### src/rtl/keycode_mapper_if.sv
// keycode_mapper_if
// Byte stream from the NIOS II keyboard handler into the keycode mapper.
//   key_valid : source presents a keycode byte
//   key_data  : USB HID keycode byte
//   key_last  : final byte of a report (qualified by key_valid)
//   key_ready : sink accepts a byte this cycle
// Modports: master = byte source, slave = keycode_mapper.
interface keycode_mapper_if;
  logic       key_valid;
  logic [7:0] key_data;
  logic       key_last;
  logic       key_ready;

  modport master (output key_valid, output key_data, output key_last, input key_ready);
  modport slave  (input key_valid, input key_data, input key_last, output key_ready);
endinterface

### src/rtl/keycode_mapper.sv
// keycode_mapper
// Turns HID boot-protocol keyboard reports into NES controller button state.
// Ports:
//   clk        : single clock, rising edge
//   rst        : asynchronous active-high reset
//   key_if     : keycode byte stream (slave side)
//   buttons    : NES buttons, 1 = pressed, bit0..7 = A B Sel Start Up Down Left Right
//   update     : one-cycle pulse when buttons loads a committed report
//   stale      : one-cycle pulse when the timeout releases all buttons
//   report_err : one-cycle pulse when a report is discarded
//
// state   | meaning
// IDLE    | waiting for the first byte of a report
// COLLECT | accumulating further bytes of a good report
// COMMIT  | one cycle, loads buttons from the accumulator
// DROP    | swallowing the rest of a bad report until key_last
module keycode_mapper #(
  parameter int TIMEOUT_CYCLES = 5000000,
  parameter int MAX_SLOTS      = 6
) (
  input  logic                   clk,
  input  logic                   rst,
  keycode_mapper_if.slave        key_if,
  output logic [7:0]             buttons,
  output logic                   update,
  output logic                   stale,
  output logic                   report_err
);

  localparam int                SLOT_W   = $clog2(MAX_SLOTS + 1);
  localparam logic [SLOT_W-1:0] SLOT_MAX = SLOT_W'(MAX_SLOTS);
  localparam logic [31:0]       TMR_MAX  = 32'(TIMEOUT_CYCLES);

  typedef enum logic [1:0] {IDLE, COLLECT, COMMIT, DROP} state_t;

  state_t            state, state_nx;
  logic [7:0]        acc;
  logic [SLOT_W-1:0] slot_cnt;
  logic [31:0]       tmr;

  logic ready_c;
  logic accept;
  logic bad_byte;
  logic load_first;
  logic load_more;
  logic err_fire;

  function automatic logic [7:0] map_key(input logic [7:0] code);
    logic [7:0] m;
    case (code)
      8'h0E:   m = 8'h01;
      8'h0D:   m = 8'h02;
      8'h2C:   m = 8'h04;
      8'h28:   m = 8'h08;
      8'h1A:   m = 8'h10;
      8'h16:   m = 8'h20;
      8'h04:   m = 8'h40;
      8'h07:   m = 8'h80;
      default: m = 8'h00;
    endcase
    return m;
  endfunction

  // Opposing directions cancel so the game never sees an impossible d-pad.
  function automatic logic [7:0] filter_dirs(input logic [7:0] b);
    logic [7:0] f;
    f = b;
    if (b[4] && b[5]) f[5:4] = 2'b00;
    if (b[6] && b[7]) f[7:6] = 2'b00;
    return f;
  endfunction

  // Ready is gated by rst so the source sees no acceptance while in reset.
  assign key_if.key_ready = ready_c && !rst;
  assign accept           = key_if.key_valid && key_if.key_ready;

  always_comb begin
    state_nx   = state;
    ready_c    = 1'b1;
    load_first = 1'b0;
    load_more  = 1'b0;
    err_fire   = 1'b0;
    bad_byte   = 1'b0;
    case (state)
      IDLE: begin
        if (accept) begin
          load_first = 1'b1;
          bad_byte   = (key_if.key_data == 8'h01);
          if (bad_byte)             begin err_fire = key_if.key_last; state_nx = key_if.key_last ? IDLE : DROP; end
          else if (key_if.key_last) state_nx = COMMIT;
          else                      state_nx = COLLECT;
        end
      end
      COLLECT: begin
        if (accept) begin
          // ErrorRollOver or one byte too many both poison the report.
          bad_byte = (key_if.key_data == 8'h01) || (slot_cnt == SLOT_MAX);
          if (bad_byte) begin
            err_fire = key_if.key_last;
            state_nx = key_if.key_last ? IDLE : DROP;
          end else begin
            load_more = 1'b1;
            if (key_if.key_last) state_nx = COMMIT;
          end
        end
      end
      COMMIT: begin
        ready_c  = 1'b0;
        state_nx = IDLE;
      end
      DROP: begin
        if (accept && key_if.key_last) begin
          err_fire = 1'b1;
          state_nx = IDLE;
        end
      end
      default: state_nx = IDLE;
    endcase
  end

  always_ff @(posedge clk or posedge rst) begin
    if (rst) state <= IDLE;
    else     state <= state_nx;
  end

  always_ff @(posedge clk or posedge rst) begin
    if (rst) begin
      acc        <= '0;
      slot_cnt   <= '0;
      tmr        <= '0;
      buttons    <= '0;
      update     <= 1'b0;
      stale      <= 1'b0;
      report_err <= 1'b0;
    end else begin
      update     <= 1'b0;
      stale      <= 1'b0;
      report_err <= err_fire;

      if (load_first) begin
        acc      <= map_key(key_if.key_data);
        slot_cnt <= SLOT_W'(1);
      end else if (load_more) begin
        acc      <= acc | map_key(key_if.key_data);
        slot_cnt <= slot_cnt + SLOT_W'(1);
      end

      // Commit takes priority over a timeout landing on the same cycle.
      if (state == COMMIT) begin
        buttons <= filter_dirs(acc);
        update  <= 1'b1;
        tmr     <= '0;
      end else if (tmr < TMR_MAX) begin
        tmr <= tmr + 32'd1;
        if (tmr == TMR_MAX - 32'd1) begin
          buttons <= '0;
          stale   <= 1'b1;
        end
      end
    end
  end

endmodule

### src/flat_wrapper.sv
// flat-port wrapper written by rule: the top's interface ports become plain ports
module keycode_mapper_flat 
#(
  parameter int TIMEOUT_CYCLES = 5000000,
  parameter int MAX_SLOTS      = 6
)
  (clk, rst, buttons, update, stale, report_err, key_if_key_valid, key_if_key_data, key_if_key_last, key_if_key_ready);
  keycode_mapper_if key_if_i ();
  input  logic clk;
  input  logic rst;
  output logic [7:0] buttons;
  output logic update;
  output logic stale;
  output logic report_err;
  input wire logic [$bits(key_if_i.key_valid)-1:0] key_if_key_valid;
  input wire logic [$bits(key_if_i.key_data)-1:0] key_if_key_data;
  input wire logic [$bits(key_if_i.key_last)-1:0] key_if_key_last;
  output wire logic [$bits(key_if_i.key_ready)-1:0] key_if_key_ready;
  assign key_if_i.key_valid = key_if_key_valid;
  assign key_if_i.key_data = key_if_key_data;
  assign key_if_i.key_last = key_if_key_last;
  assign key_if_key_ready = key_if_i.key_ready;
  keycode_mapper #(.TIMEOUT_CYCLES(TIMEOUT_CYCLES), .MAX_SLOTS(MAX_SLOTS)) u_core (.clk(clk), .rst(rst), .key_if(key_if_i), .buttons(buttons), .update(update), .stale(stale), .report_err(report_err));
endmodule
### config.mk
export PLATFORM = ihp-sg13g2
export DESIGN_NAME = keycode_mapper_flat
export DESIGN_NICKNAME = d
export VERILOG_FILES = /design/src/rtl/keycode_mapper_if.sv /design/src/rtl/keycode_mapper.sv /design/src/flat_wrapper.sv
export SDC_FILE = /design/constraint.sdc
export NUM_CORES = 1
export LEC_CHECK = 0
export ABC_CLOCK_PERIOD_IN_PS = 1810
export BUFFER_PORTS_ARGS = -buffer_cell sg13g2_buf_2
export CAP_MARGIN = 10
export CELL_PAD_IN_SITES_DETAIL_PLACEMENT = 0
export CELL_PAD_IN_SITES_GLOBAL_PLACEMENT = 2
export CORE_MARGIN = 20
export CORE_UTILIZATION = 29
export CTS_BUF_LIST = sg13g2_buf_16
export DETAILED_ROUTE_END_ITERATION = 10
export GPL_ROUTABILITY_DRIVEN = 0
export HOLD_SLACK_MARGIN = 0.02
export PLACE_DENSITY_LB_ADDON = 0.1
export RECOVER_POWER = 100
export SETUP_SLACK_MARGIN = 0.3
export SLEW_MARGIN = 20
export SYNTH_ARGS = -nofsm -noshare
export SYNTH_HDL_FRONTEND = slang
export SYNTH_SLANG_ARGS = --single-unit
### constraint.sdc
create_clock -name clk -period 1.81 [get_ports clk]
set_input_delay 0.181 -clock clk [delete_from_list [all_inputs] [get_ports clk]]
set_output_delay 0.181 -clock clk [all_outputs]
set_load 0.03 [all_outputs]
### After elaboration in Yosys (flattened, before gate mapping)

Cells that the tools add are included.

| cells by class | value |
|---|---|
| add/subtract/negate cells | 2 |
| order comparisons | 1 |
| eq/ne operators | 18 |
| multiplexer cells | 39 |
| bitwise operators | 1 |
| reductions and logical operators | 13 |

Operator list:

| kind | count |
|---|---|
| $mux 32 | 2 |
| $pmux 8 s8 | 1 |
| $mux 8 | 7 |
| $add 32x1->32 const B | 1 |
| $eq 32x23->1 const B | 1 |
| $lt 32x23->1 const B | 1 |
| $mux 2 | 10 |
| $eq 8x3->1 const B | 2 |
| $eq 8x4->1 const B | 2 |
| $eq 8x5->1 const B | 2 |
| $eq 8x6->1 const B | 2 |
| $mux 1 | 15 |
| $eq 8x1->1 const B | 1 |
| $or 8x8->8 | 1 |
| $pmux 2 s4 | 1 |
| $mux 3 | 2 |
| $ne 2x1->1 const B | 3 |
| $reduce_bool 2->1 | 3 |
| $logic_and 1x1->1 | 5 |
| $eq 2x2->1 const B | 2 |
| $reduce_and 4->1 | 1 |
| $add 3x1->3 const B | 1 |
| $eq 3x3->1 const B | 1 |
| $ne 3x2->1 const B | 1 |
| 6 further kinds | 6 |

| word-level totals | value |
|---|---|
| register bits after elaboration | 56 |
| input port bits | 12 |
| output and inout bits | 12 |
| word-level logic and storage cells | 82 |

### Longest topological paths before layout

Gate-level depths: netlist of run 1.

| depth | value |
|---|---|
| word-level depth | 11 |
| mapped depth | 7 |
| mapped depth without buffers | 5 |

### Least setup slack after synthesis of run 1

No wires, ideal clock.

| path | value |
|---|---|
| kind | register to register |
| from | register u_core.tmr[26] |
| to | register u_core.tmr[21] |
| setup time | 122 ps |
| arrival time | 1134 ps |
| required time | 1688 ps |
| slack | 554 ps |
| stages on the path, launching flop included | 7 |
| buffers on the path | 1 |
| cells stage by stage | dfrbpq_1 > or4_1 > nor4_2 > o21ai_1 > buf_4 > nor4_2 > mux2_1 |

| on the way | value |
|---|---|
| longest elaborated chain between the ends | 2 |

RTL lines:

| item | line | source |
|---|---|---|
| from (decl) | keycode_mapper.sv:39 | `logic [31:0] tmr;` |
| from (signal assigned) | keycode_mapper.sv:154 | `tmr <= tmr + 32'd1;` |
| $lt 32x23->1 | keycode_mapper.sv:153 | `end else if (tmr < TMR_MAX) begin` |
| $reduce_bool 2->1 (no source line) | n/a |  |

No other way between the ends.
A chain may end at the register's enable or synchronous reset.

### Final worst setup path of run 1

| path | value |
|---|---|
| from | register u_core.state[0] |
| to | output port key_if_key_ready |

| on the way | value |
|---|---|
| longest elaborated chain between the ends | 3 |

RTL lines:

| item | line | source |
|---|---|---|
| from (decl) | keycode_mapper.sv:36 | `state_t state, state_nx;` |
| from (signal assigned) | keycode_mapper.sv:123 | `else state <= state_nx;` |
| $eq 2x2->1 | keycode_mapper.sv:84 | `case (state)` |
| $mux 1 | keycode_mapper.sv:84 |  |
| $logic_and 1x1->1 | keycode_mapper.sv:74 | `assign key_if.key_ready = ready_c && !rst;` |
| to (decl) | flat_wrapper.sv:18 | `output wire logic [$bits(key_if_i.key_ready)-1:0] key_if_key_ready;` |

No other way between the ends.

==> results of run 1 <==
[logic make-up after synthesis]
| logic type | count (synthesis) | synth area share (%) |
|---|---|---|
| buf+inv | 34 | 5.06 |
| compound gates | 47 | 7.79 |
| flops | 56 | 49.7 |
| mux | 21 | 6.90 |
| simple gates | 172 | 30.6 |
[routing by layer]
metal,up-vias,GRT usage (%),share of wire [%],wire length (microns)
Metal1,1302,-,-,-
Metal2,1063,10.8,57,5540
Metal3,0,7.20,43,4250
Metal4,0,0,0,0
Metal5,-,0,0,0
[final cells by class]
cell class / instances / area share, %
multi-input cells: 240 / 39.9
clock buffers: 9 / 6.63
flip-flops and latches: 56 / 44.6
inverters: 19 / 1.68
repair buffers: 59 / 7.25
[worst paths after layout]
| check | to | slack [ps] |
|---|---|---|
| worst max-delay path | key_if_key_ready | 330 |
| max in group asynchronous | u_core.tmr[12] | 890 |
| worst min-delay path | u_core.state[0] | 210 |
| min in group asynchronous | u_core.report_err | 360 |
| worst min register to register | u_core.tmr[25] | 270 |
| worst max register to register | u_core.tmr[21] | 340 |
[worst register-to-register path, stage delays in order, from the launching register on]
cell and delay (ps):
dfrbpq_1 230, nand4_1 210, nor4_1 320, nand3_1 250
nor4_2 170, mux2_1 190
[repair_timing]
item                                    CTS  global route
gates resized for setup                   0             2
setup buffers                             0             1
endpoints found under the setup margin    0             7
[power by group through the flow]
stage,sequential (uW),clock (uW),combinational (uW)
floorplan,1910,0,265
global placement,1920,0,350
detailed placement,1920,0,351
CTS,1910,1110,351
global route,1920,1150,388
finish,1910,1080,341
[state kept, by name, summed over array words and instances (netlist names)]
name	flops
u_core.update	1
u_core.tmr	32
u_core.stale	1
u_core.state	2
u_core.buttons	8
u_core.slot_cnt	3
u_core.acc	8
u_core.report_err	1
[per-stage QoR]
| step | worst slack, ps | area, sq um | util, % | total power [uW] | std cells |
|---|---|---|---|---|---|
| 2_1_floorplan | 440 | 5520 | - | 2170 | 330 |
| 3_3_place_gp | 416 | 5820 | 31.9 | 2270 | 373 |
| 3_5_place_dp | 382 | 5820 | 31.9 | 2270 | 373 |
| 4_1_cts | 356 | 6230 | 34.2 | 3370 | 382 |
| 5_1_grt | 155 | 6160 | 33.8 | 3460 | 383 |
| 6_report | 328 | 6160 | 33.8 | 3330 | 383 |
[placed cells by master (no fill, tap or decap), types with 3 or more instances in the layout]
cell      netlist  routed
dfrbpq_1       56      56
buf_1           8      49
nor2_1         39      39
o21ai_1        32      32
nor2b_1        27      27
nand3_1        23      23
mux2_1         21      21
inv_1          19      19
nand2_1        15      15
a21oi_1        13      13
nor3_1         10      10
buf_2           2      10
nand4_1         9       9
nor4_1          5       9
nand2b_1        9       9
buf_16          0       9
or2_1           6       6
nor4_2         10       6
and2_1          4       4
or4_1           4       4
or3_1           3       3
and3_1          3       3
==> results.cfg, run 1 <==
[outcome]
status = complete, no violations

[critical_path]
critPathSlowestCell = dfrbpq_1
start_kind = flop
worst-path-buf-inv = 4
r2r_start = u_core.tmr[0]
crit_family = buffers and inverters
cp.required_ps = 1630
cp_cell_sequence = inv_1 > nand2_1 > inv_1 > buf_1 > nor2_1 > buf_1
worst-path-stages = 6
critical_path_class = flop to output port
cp.arrival_ps = 1300
reg2reg_depth = 5
startpoint = u_core.state[0]
slowest_delay_ps = 240
worstPathMaxFanout = 8
endpoint_kind = output port

[route]
wirelength_microns = 9790
drc = 0
drt_first_pass_iters = 4
wl_per_cell_microns = 25.6
vias_per_cell = 6.17
ant_nets = 0
first_iter_violations = 82
via_count = 2365

[timing]
clock_skew_ps = 3.16
slew_violations = 0
rsz0062_at_grt = no
max_freq_mhz = 675
tightest_slew_ps = 308
tns_ps = 0
max_slew_margin_pct = 87.7
hold-worst-slack_ps = 207
post-route-period-util_pct = 81.9
finalCriticalPeriod_ps = 1480
hold_violations = 0
setup_violations = 0
drv_fanout = 0

[synthesis]
synth_ff_type = dfrbpq_1
synth_top_area_share_pct = 49.7
synth_largest_area_cell = dfrbpq_1
avgSynthCellArea_sq_um = 16.7
ys_seq_elements = 56
yosys-top-cells-area = dfrbpq_1, mux2_1, o21ai_1
ys_types = 27
synth_cells = 330
synth.top_cells.by_count = dfrbpq_1, nor2_1, o21ai_1
syn_area_sq_mm = 0.00552
synth_most_common_cell = dfrbpq_1
yosys_warnings = 1
yosysSeqAreaShare_pct = 49.7
synth_nets = 342

[finish]
syn_to_final_growth_pct = 11.5
n_fill_cell = 1206
layout-drive-gt1-share_pct = 7.05
multi_input_area_sq_mm = 0.00245
regArea_sq_mm = 0.00274
nNetsFinal = 397
diodes = 0

[worst_hold_path]
min_from = key_if_key_last
hp-class = primary input to flop
hold_depth = 2

[clock_tree]
cts_tree = built
cts_buffers = 9
path_clk_slew_ps = 20
cts_max_level = 3
cts_hold_buf = 0
cts.sinks = 56
clock_latency_ps = 160
cts_root_buf = buf_16
clockBufferDepth = 2

[floorplan]
dieArea_sq_mm = 0.0317
tap-cell-count = 0
initial_utilization_pct = 30.3
ios = 24
chipHeight_microns = 178
rows = 35
core_area_sq_mm = 0.0182
dieWidth_microns = 178

[power]
powerDensity_mw_per_mm2 = 541
p_comb_share_pct = 10.2
p_leak_uw = 0.779
p_sw_share_pct = 18.6
ir_worst_vdd_v = 0.00347
power_frac_seq_pct = 57.4
switching_power_uw = 620
internal_power_uw = 2710
pwr-share-clk_pct = 32.4

[global_routing]
grt_use_total_pct = 4.40
grt_pass1_wl_microns = 16000
grt_pass1_vias = 2591
antenna_found_initial = 0
grt_overflow = 0
grt_max_degree = 9

[place]
place_hpwl_microns = 7460
portBuffers = 23

[job]
maxCapViolCount = 0
No activity file was read; power rests on OpenSTA's default activity.
==> run 2, diff against run 1 <==
--- a/config.mk
+++ b/config.mk
@@ -5,7 +5,7 @@
 export SDC_FILE = /design/constraint.sdc
 export NUM_CORES = 1
 export LEC_CHECK = 0
-export ABC_CLOCK_PERIOD_IN_PS = 1810
+export ABC_CLOCK_PERIOD_IN_PS = 1200
 export BUFFER_PORTS_ARGS = -buffer_cell sg13g2_buf_2
 export CAP_MARGIN = 10
 export CELL_PAD_IN_SITES_DETAIL_PLACEMENT = 0
==> constraint.sdc (replaced) <==
create_clock -name clk -period 1.2 [get_ports clk]
set_input_delay 0.12 -clock clk [delete_from_list [all_inputs] [get_ports clk]]
set_output_delay 0.12 -clock clk [all_outputs]
set_load 0.03 [all_outputs]
==> results.cfg, run 2 (same netlist as run 1, synthesis figures left out) <==
[global_routing]
antenna_found_initial = 0
grt_pass1_vias = 2850
grt_use_total_pct = 4.64
grt_max_degree = 9
grt_overflow = 0
grt_pass1_wl_microns = 16900

[timing]
drv_fanout = 0
post-route-period-util_pct = 103
hold_violations = 0
finalCriticalPeriod_ps = 1230
hold-worst-slack_ps = 140
slew_violations = 0
max_freq_mhz = 813
max_slew_margin_pct = 89.4
layout_setup_ws_ps = -30.7
setup_violations = 15
tns_ps = -225
tightest_slew_ps = 267
clock_skew_ps = 3.49
rsz0062_at_grt = yes

[clock_tree]
cts_max_level = 3
cts_buffers = 9
clockBufferDepth = 2
cts_hold_buf = 0
path_clk_slew_ps = 30
cts_root_buf = buf_16
cts.sinks = 56
cts_tree = built
clock_latency_ps = 160

[route]
drt_first_pass_iters = 4
wirelength_microns = 10400
wl_per_cell_microns = 22.6
vias_per_cell = 5.67
drc = 0
first_iter_violations = 81
via_count = 2601
ant_nets = 0

[finish]
final_cell_mix = buf_1, dfrbpq_1, nor2_1, o21ai_1, nor2b_1
layout-drive-gt1-share_pct = 17.6
largest_reg_flops = 32
fin_util_pct = 38.9
syn_to_final_growth_pct = 28.5
n_fill_cell = 1186
multi_input_area_sq_mm = 0.00261
nNetsFinal = 466
regArea_sq_mm = 0.00276
layout_commonest_cell = buf_1
diodes = 0
reg.largest.list = u_core.tmr: 32 flops, u_core.acc: 8 flops, u_core.buttons: 8 flops
max_flop_register = u_core.tmr
stdcell_count = 459

[critical_path]
cp_cell_sequence = or4_1 > nor4_2 > o21ai_1 > buf_8 > buf_16 > nor4_2 > mux2_1
path_common_cell = nor4_2
endpoint_kind = flop
rrSetupSlack_ps = -30
cp.required_ps = 1250
critical_path_class = flop to flop
worst_r2r_endpoint = u_core.tmr[11]
cp.arrival_ps = 1280
worstPathMaxFanout = 8
reg2reg_depth = 7
start_kind = flop
critPathSlowestCell = or4_1
slowest_delay_ps = 210
startpoint = u_core.tmr[26]
cp-endpoint = u_core.tmr[11]
r2r_start = u_core.tmr[26]

[power]
p_leak_uw = 0.726
ir_worst_vdd_v = 0.00726
powerDensity_mw_per_mm2 = 739

[floorplan]
ios = 24
core_area_sq_mm = 0.0182
initial_utilization_pct = 30.3
dieWidth_microns = 178
dieArea_sq_mm = 0.0317
chipHeight_microns = 178
tap-cell-count = 0
rows = 35

[worst_hold_path]
hp-class = primary input to flop
hold_depth = 2

[outcome]
status = finished with violations
violations = negative setup slack

[job]
maxCapViolCount = 0

[place]
portBuffers = 23
place_ws_ps = -79.7
place_hpwl_microns = 7790
dp.cells = 416
==> run 2: layout make-up <==
| type | count | share of cell area [%] |
|---|---|---|
| sequential | 56 | 38.9 |
| clock inverter | 7 | 0.537 |
| clock buffer | 9 | 5.76 |
| multi-input combinational | 240 | 36.8 |
| inverter | 19 | 1.69 |
| timing repair buffer | 128 | 16.3 |
==> run 2: worst min-delay path by stage <==
stage / from / end / slack, ps
CTS: key_if_key_last / u_core.state[0] / 130
global route: key_if_key_last / u_core.state[0] / 150
global placement: u_core.tmr[23] / u_core.tmr[23] / 260
detailed placement: u_core.tmr[25] / u_core.tmr[25] / 270
finish: key_if_key_last / u_core.state[0] / 140
floorplan: key_if_key_last / u_core.state[0] / 200
==> run 2: stage by stage <==
step | total power, uW | instance area [sq um]
6_report | 5240 | 7090
5_1_grt | 5470 | 7090
4_1_cts | 5280 | 7060
3_5_place_dp | 3520 | 6360
3_3_place_gp | 3510 | 6360
2_1_floorplan | 3310 | 5640
==> run 2: routing by layer <==
layer | GRT usage, % | wire length, microns | up-vias
Metal1 | - | - | 1451
Metal2 | 11.0 | 5470 | 1144
Metal3 | 7.91 | 4890 | 6
Metal4 | 0 | 9 | 0
Metal5 | 0 | 0 | -
==> run 2: what timing repair did <==
item,in CTS,in global routing
setup endpoints to repair,47,50
resized for setup,19,19
pin swaps,9,31
setup buffers,18,9
==> run 2: critical path: cells and delay by family, from the launching register on <==
kind	cells	cell delay, ps
DFF	1	170
buffers and inverters	2	200
and+or+nand+nor	3	450
AOI/OAI and AO/OA	1	110
muxes	1	180
==> run 2: power by group <==
group,switching [uW],internal (uW)
clock,570,1110
combinational,379,327
sequential,79.4,2780
==> run 3, diff against run 2 <==
--- a/config.mk
+++ b/config.mk
@@ -10,6 +10,7 @@
 export CAP_MARGIN = 10
 export CELL_PAD_IN_SITES_DETAIL_PLACEMENT = 0
 export CELL_PAD_IN_SITES_GLOBAL_PLACEMENT = 2
+export CORE_ASPECT_RATIO = 1.1
 export CORE_MARGIN = 20
 export CORE_UTILIZATION = 29
 export CTS_BUF_LIST = sg13g2_buf_16
==> results.cfg, run 3 (same netlist as run 1, synthesis figures left out) <==
[global_routing]
grt_pass1_wl_microns = 17500
grt_max_degree = 9
grt_pass1_vias = 2798
grt_use_total_pct = 4.88
antenna_found_initial = 0
grt_overflow = 0

[finish]
nNetsFinal = 490
largest_reg_flops = 32
max_flop_register = u_core.tmr
layout-drive-gt1-share_pct = 19.0
syn_to_final_growth_pct = 33.4
diodes = 0
reg.largest.list = u_core.tmr: 32 flops, u_core.acc: 8 flops, u_core.buttons: 8 flops
final_area_sq_mm = 0.00736
final_cell_mix = buf_1, dfrbpq_1, nor2_1, o21ai_1, nor2b_1
layout_commonest_cell = buf_1

[clock_tree]
cts_tree = built
clock_latency_ps = 160
cts.sinks = 56
clockBufferDepth = 2
cts_max_level = 3
cts_root_buf = buf_16
cts_hold_buf = 0
cts_buffers = 9
path_clk_slew_ps = 20

[power]
p_leak_uw = 0.715
power_uw = 5290
ir_worst_vdd_v = 0.00855
powerDensity_mw_per_mm2 = 718

[critical_path]
cp.arrival_ps = 1300
crit_family = simple AND/OR/NAND/NOR gates
cp.required_ps = 1240
cp_cell_sequence = or4_1 > nor4_2 > o21ai_1 > buf_4 > buf_1 > buf_8 > nor3_2 > mux2_1
endpoint_kind = flop
worst-path-buf-inv = 3
worstPathMaxFanout = 8
slowest_delay_ps = 220
critPathSlowestCell = or4_1
start_kind = flop
critical_path_class = flop to flop

[timing]
drv_fanout = 0
finalCriticalPeriod_ps = 1250
post-route-period-util_pct = 105
hold_violations = 0
max_slew_margin_pct = 86.5
layout_setup_ws_ps = -54.1
clock_skew_ps = 1.60
max_freq_mhz = 797
setup_violations = 17
tightest_slew_ps = 338
rsz0062_at_grt = yes
slew_violations = 0

[route]
wirelength_microns = 10800
via_count = 2701
wl_metal4_microns = 174
drt_first_pass_iters = 4
drc = 0
wl_per_cell_microns = 22.4
ant_nets = 0
wl_metal3_microns = 4440
first_iter_violations = 104
wl_metal2_microns = 6210
vias_per_cell = 5.59

[place]
place_hpwl_microns = 8040
post_dp_cell_area_sq_mm = 0.00642
portBuffers = 23
place_ws_ps = -57.9

[outcome]
status = finished with violations
violations = negative setup slack

[floorplan]
tap-cell-count = 0
core_area_sq_mm = 0.0183
dieWidth_microns = 172
rows = 37
dieArea_sq_mm = 0.0317
ios = 24
initial_utilization_pct = 30.1
chipHeight_microns = 185

[worst_hold_path]
hp-class = primary input to flop

[job]
maxCapViolCount = 0
[run 3: changes by cell type in the layout (fill, tap and decap cells not counted), moves of 3 or more]
| cell | previous run | this run |
|---|---|---|
| buf_8 | 5 | 11 |
| a21oi_2 | 3 | 6 |
| a21oi_1 | 10 | 7 |
| buf_1 | 96 | 116 |
[run 3: repair_timing]
item / CTS / global route
gates cloned: 0 / 0
setup endpoints to repair: 51 / 50
pin swaps: 24 / 20
setup buffers: 23 / 14
gates resized for setup: 34 / 23
[run 3: final timing paths]
path | start | to | slack, ps | cells past startpoint
setup / recovery | u_core.tmr[26] | u_core.tmr[16] | -50 | 8
hold / removal | key_if_key_last | u_core.state[0] | 140 | 2
setup reg to reg | u_core.tmr[26] | u_core.tmr[16] | -50 | 8
hold reg to reg | u_core.tmr[28] | u_core.tmr[28] | 270 | 1
max in group asynchronous | rst | u_core.acc[1] | 310 | 4
min in group asynchronous | rst | u_core.tmr[11] | 380 | 2
[run 3: per-layer routing]
layer	part of all wire (%)	GRT usage, %	vias to the layer above
Metal5	0.046	0	-
Metal3	41	7.40	30
Metal1	-	-	1503
Metal2	57	12.7	1166
Metal4	1.6	0	2
[run 3: power breakdown]
group / switching, uW / total (uW) / internal, uW
Sequential: 77.2 / 2860 / 2780
Combinational: 394 / 751 / 358
Clock: 571 / 1680 / 1110
Total: 1040 / 5290 / 4250
[run 3: layout make-up]
class,instances,area [sq um]
fill,1206,11000
timing repair buffer,152,1390
sequential,56,2760
clock inverter,7,38.1
multi-input combinational,240,2640
inverter,19,127
clock buffer,9,408
[run 3: per-stage QoR]
stage | setup TNS [ps] | hold slack [ps] | utilization, % | std cells
floorplan | -7.42 | 201 | - | 330
global route | -2720 | 139 | 40.2 | 483
detailed placement | -615 | 266 | 35.0 | 430
finish | -396 | 143 | 40.2 | 483
global placement | -329 | 264 | 35.0 | 430
CTS | -625 | 131 | 39.5 | 469
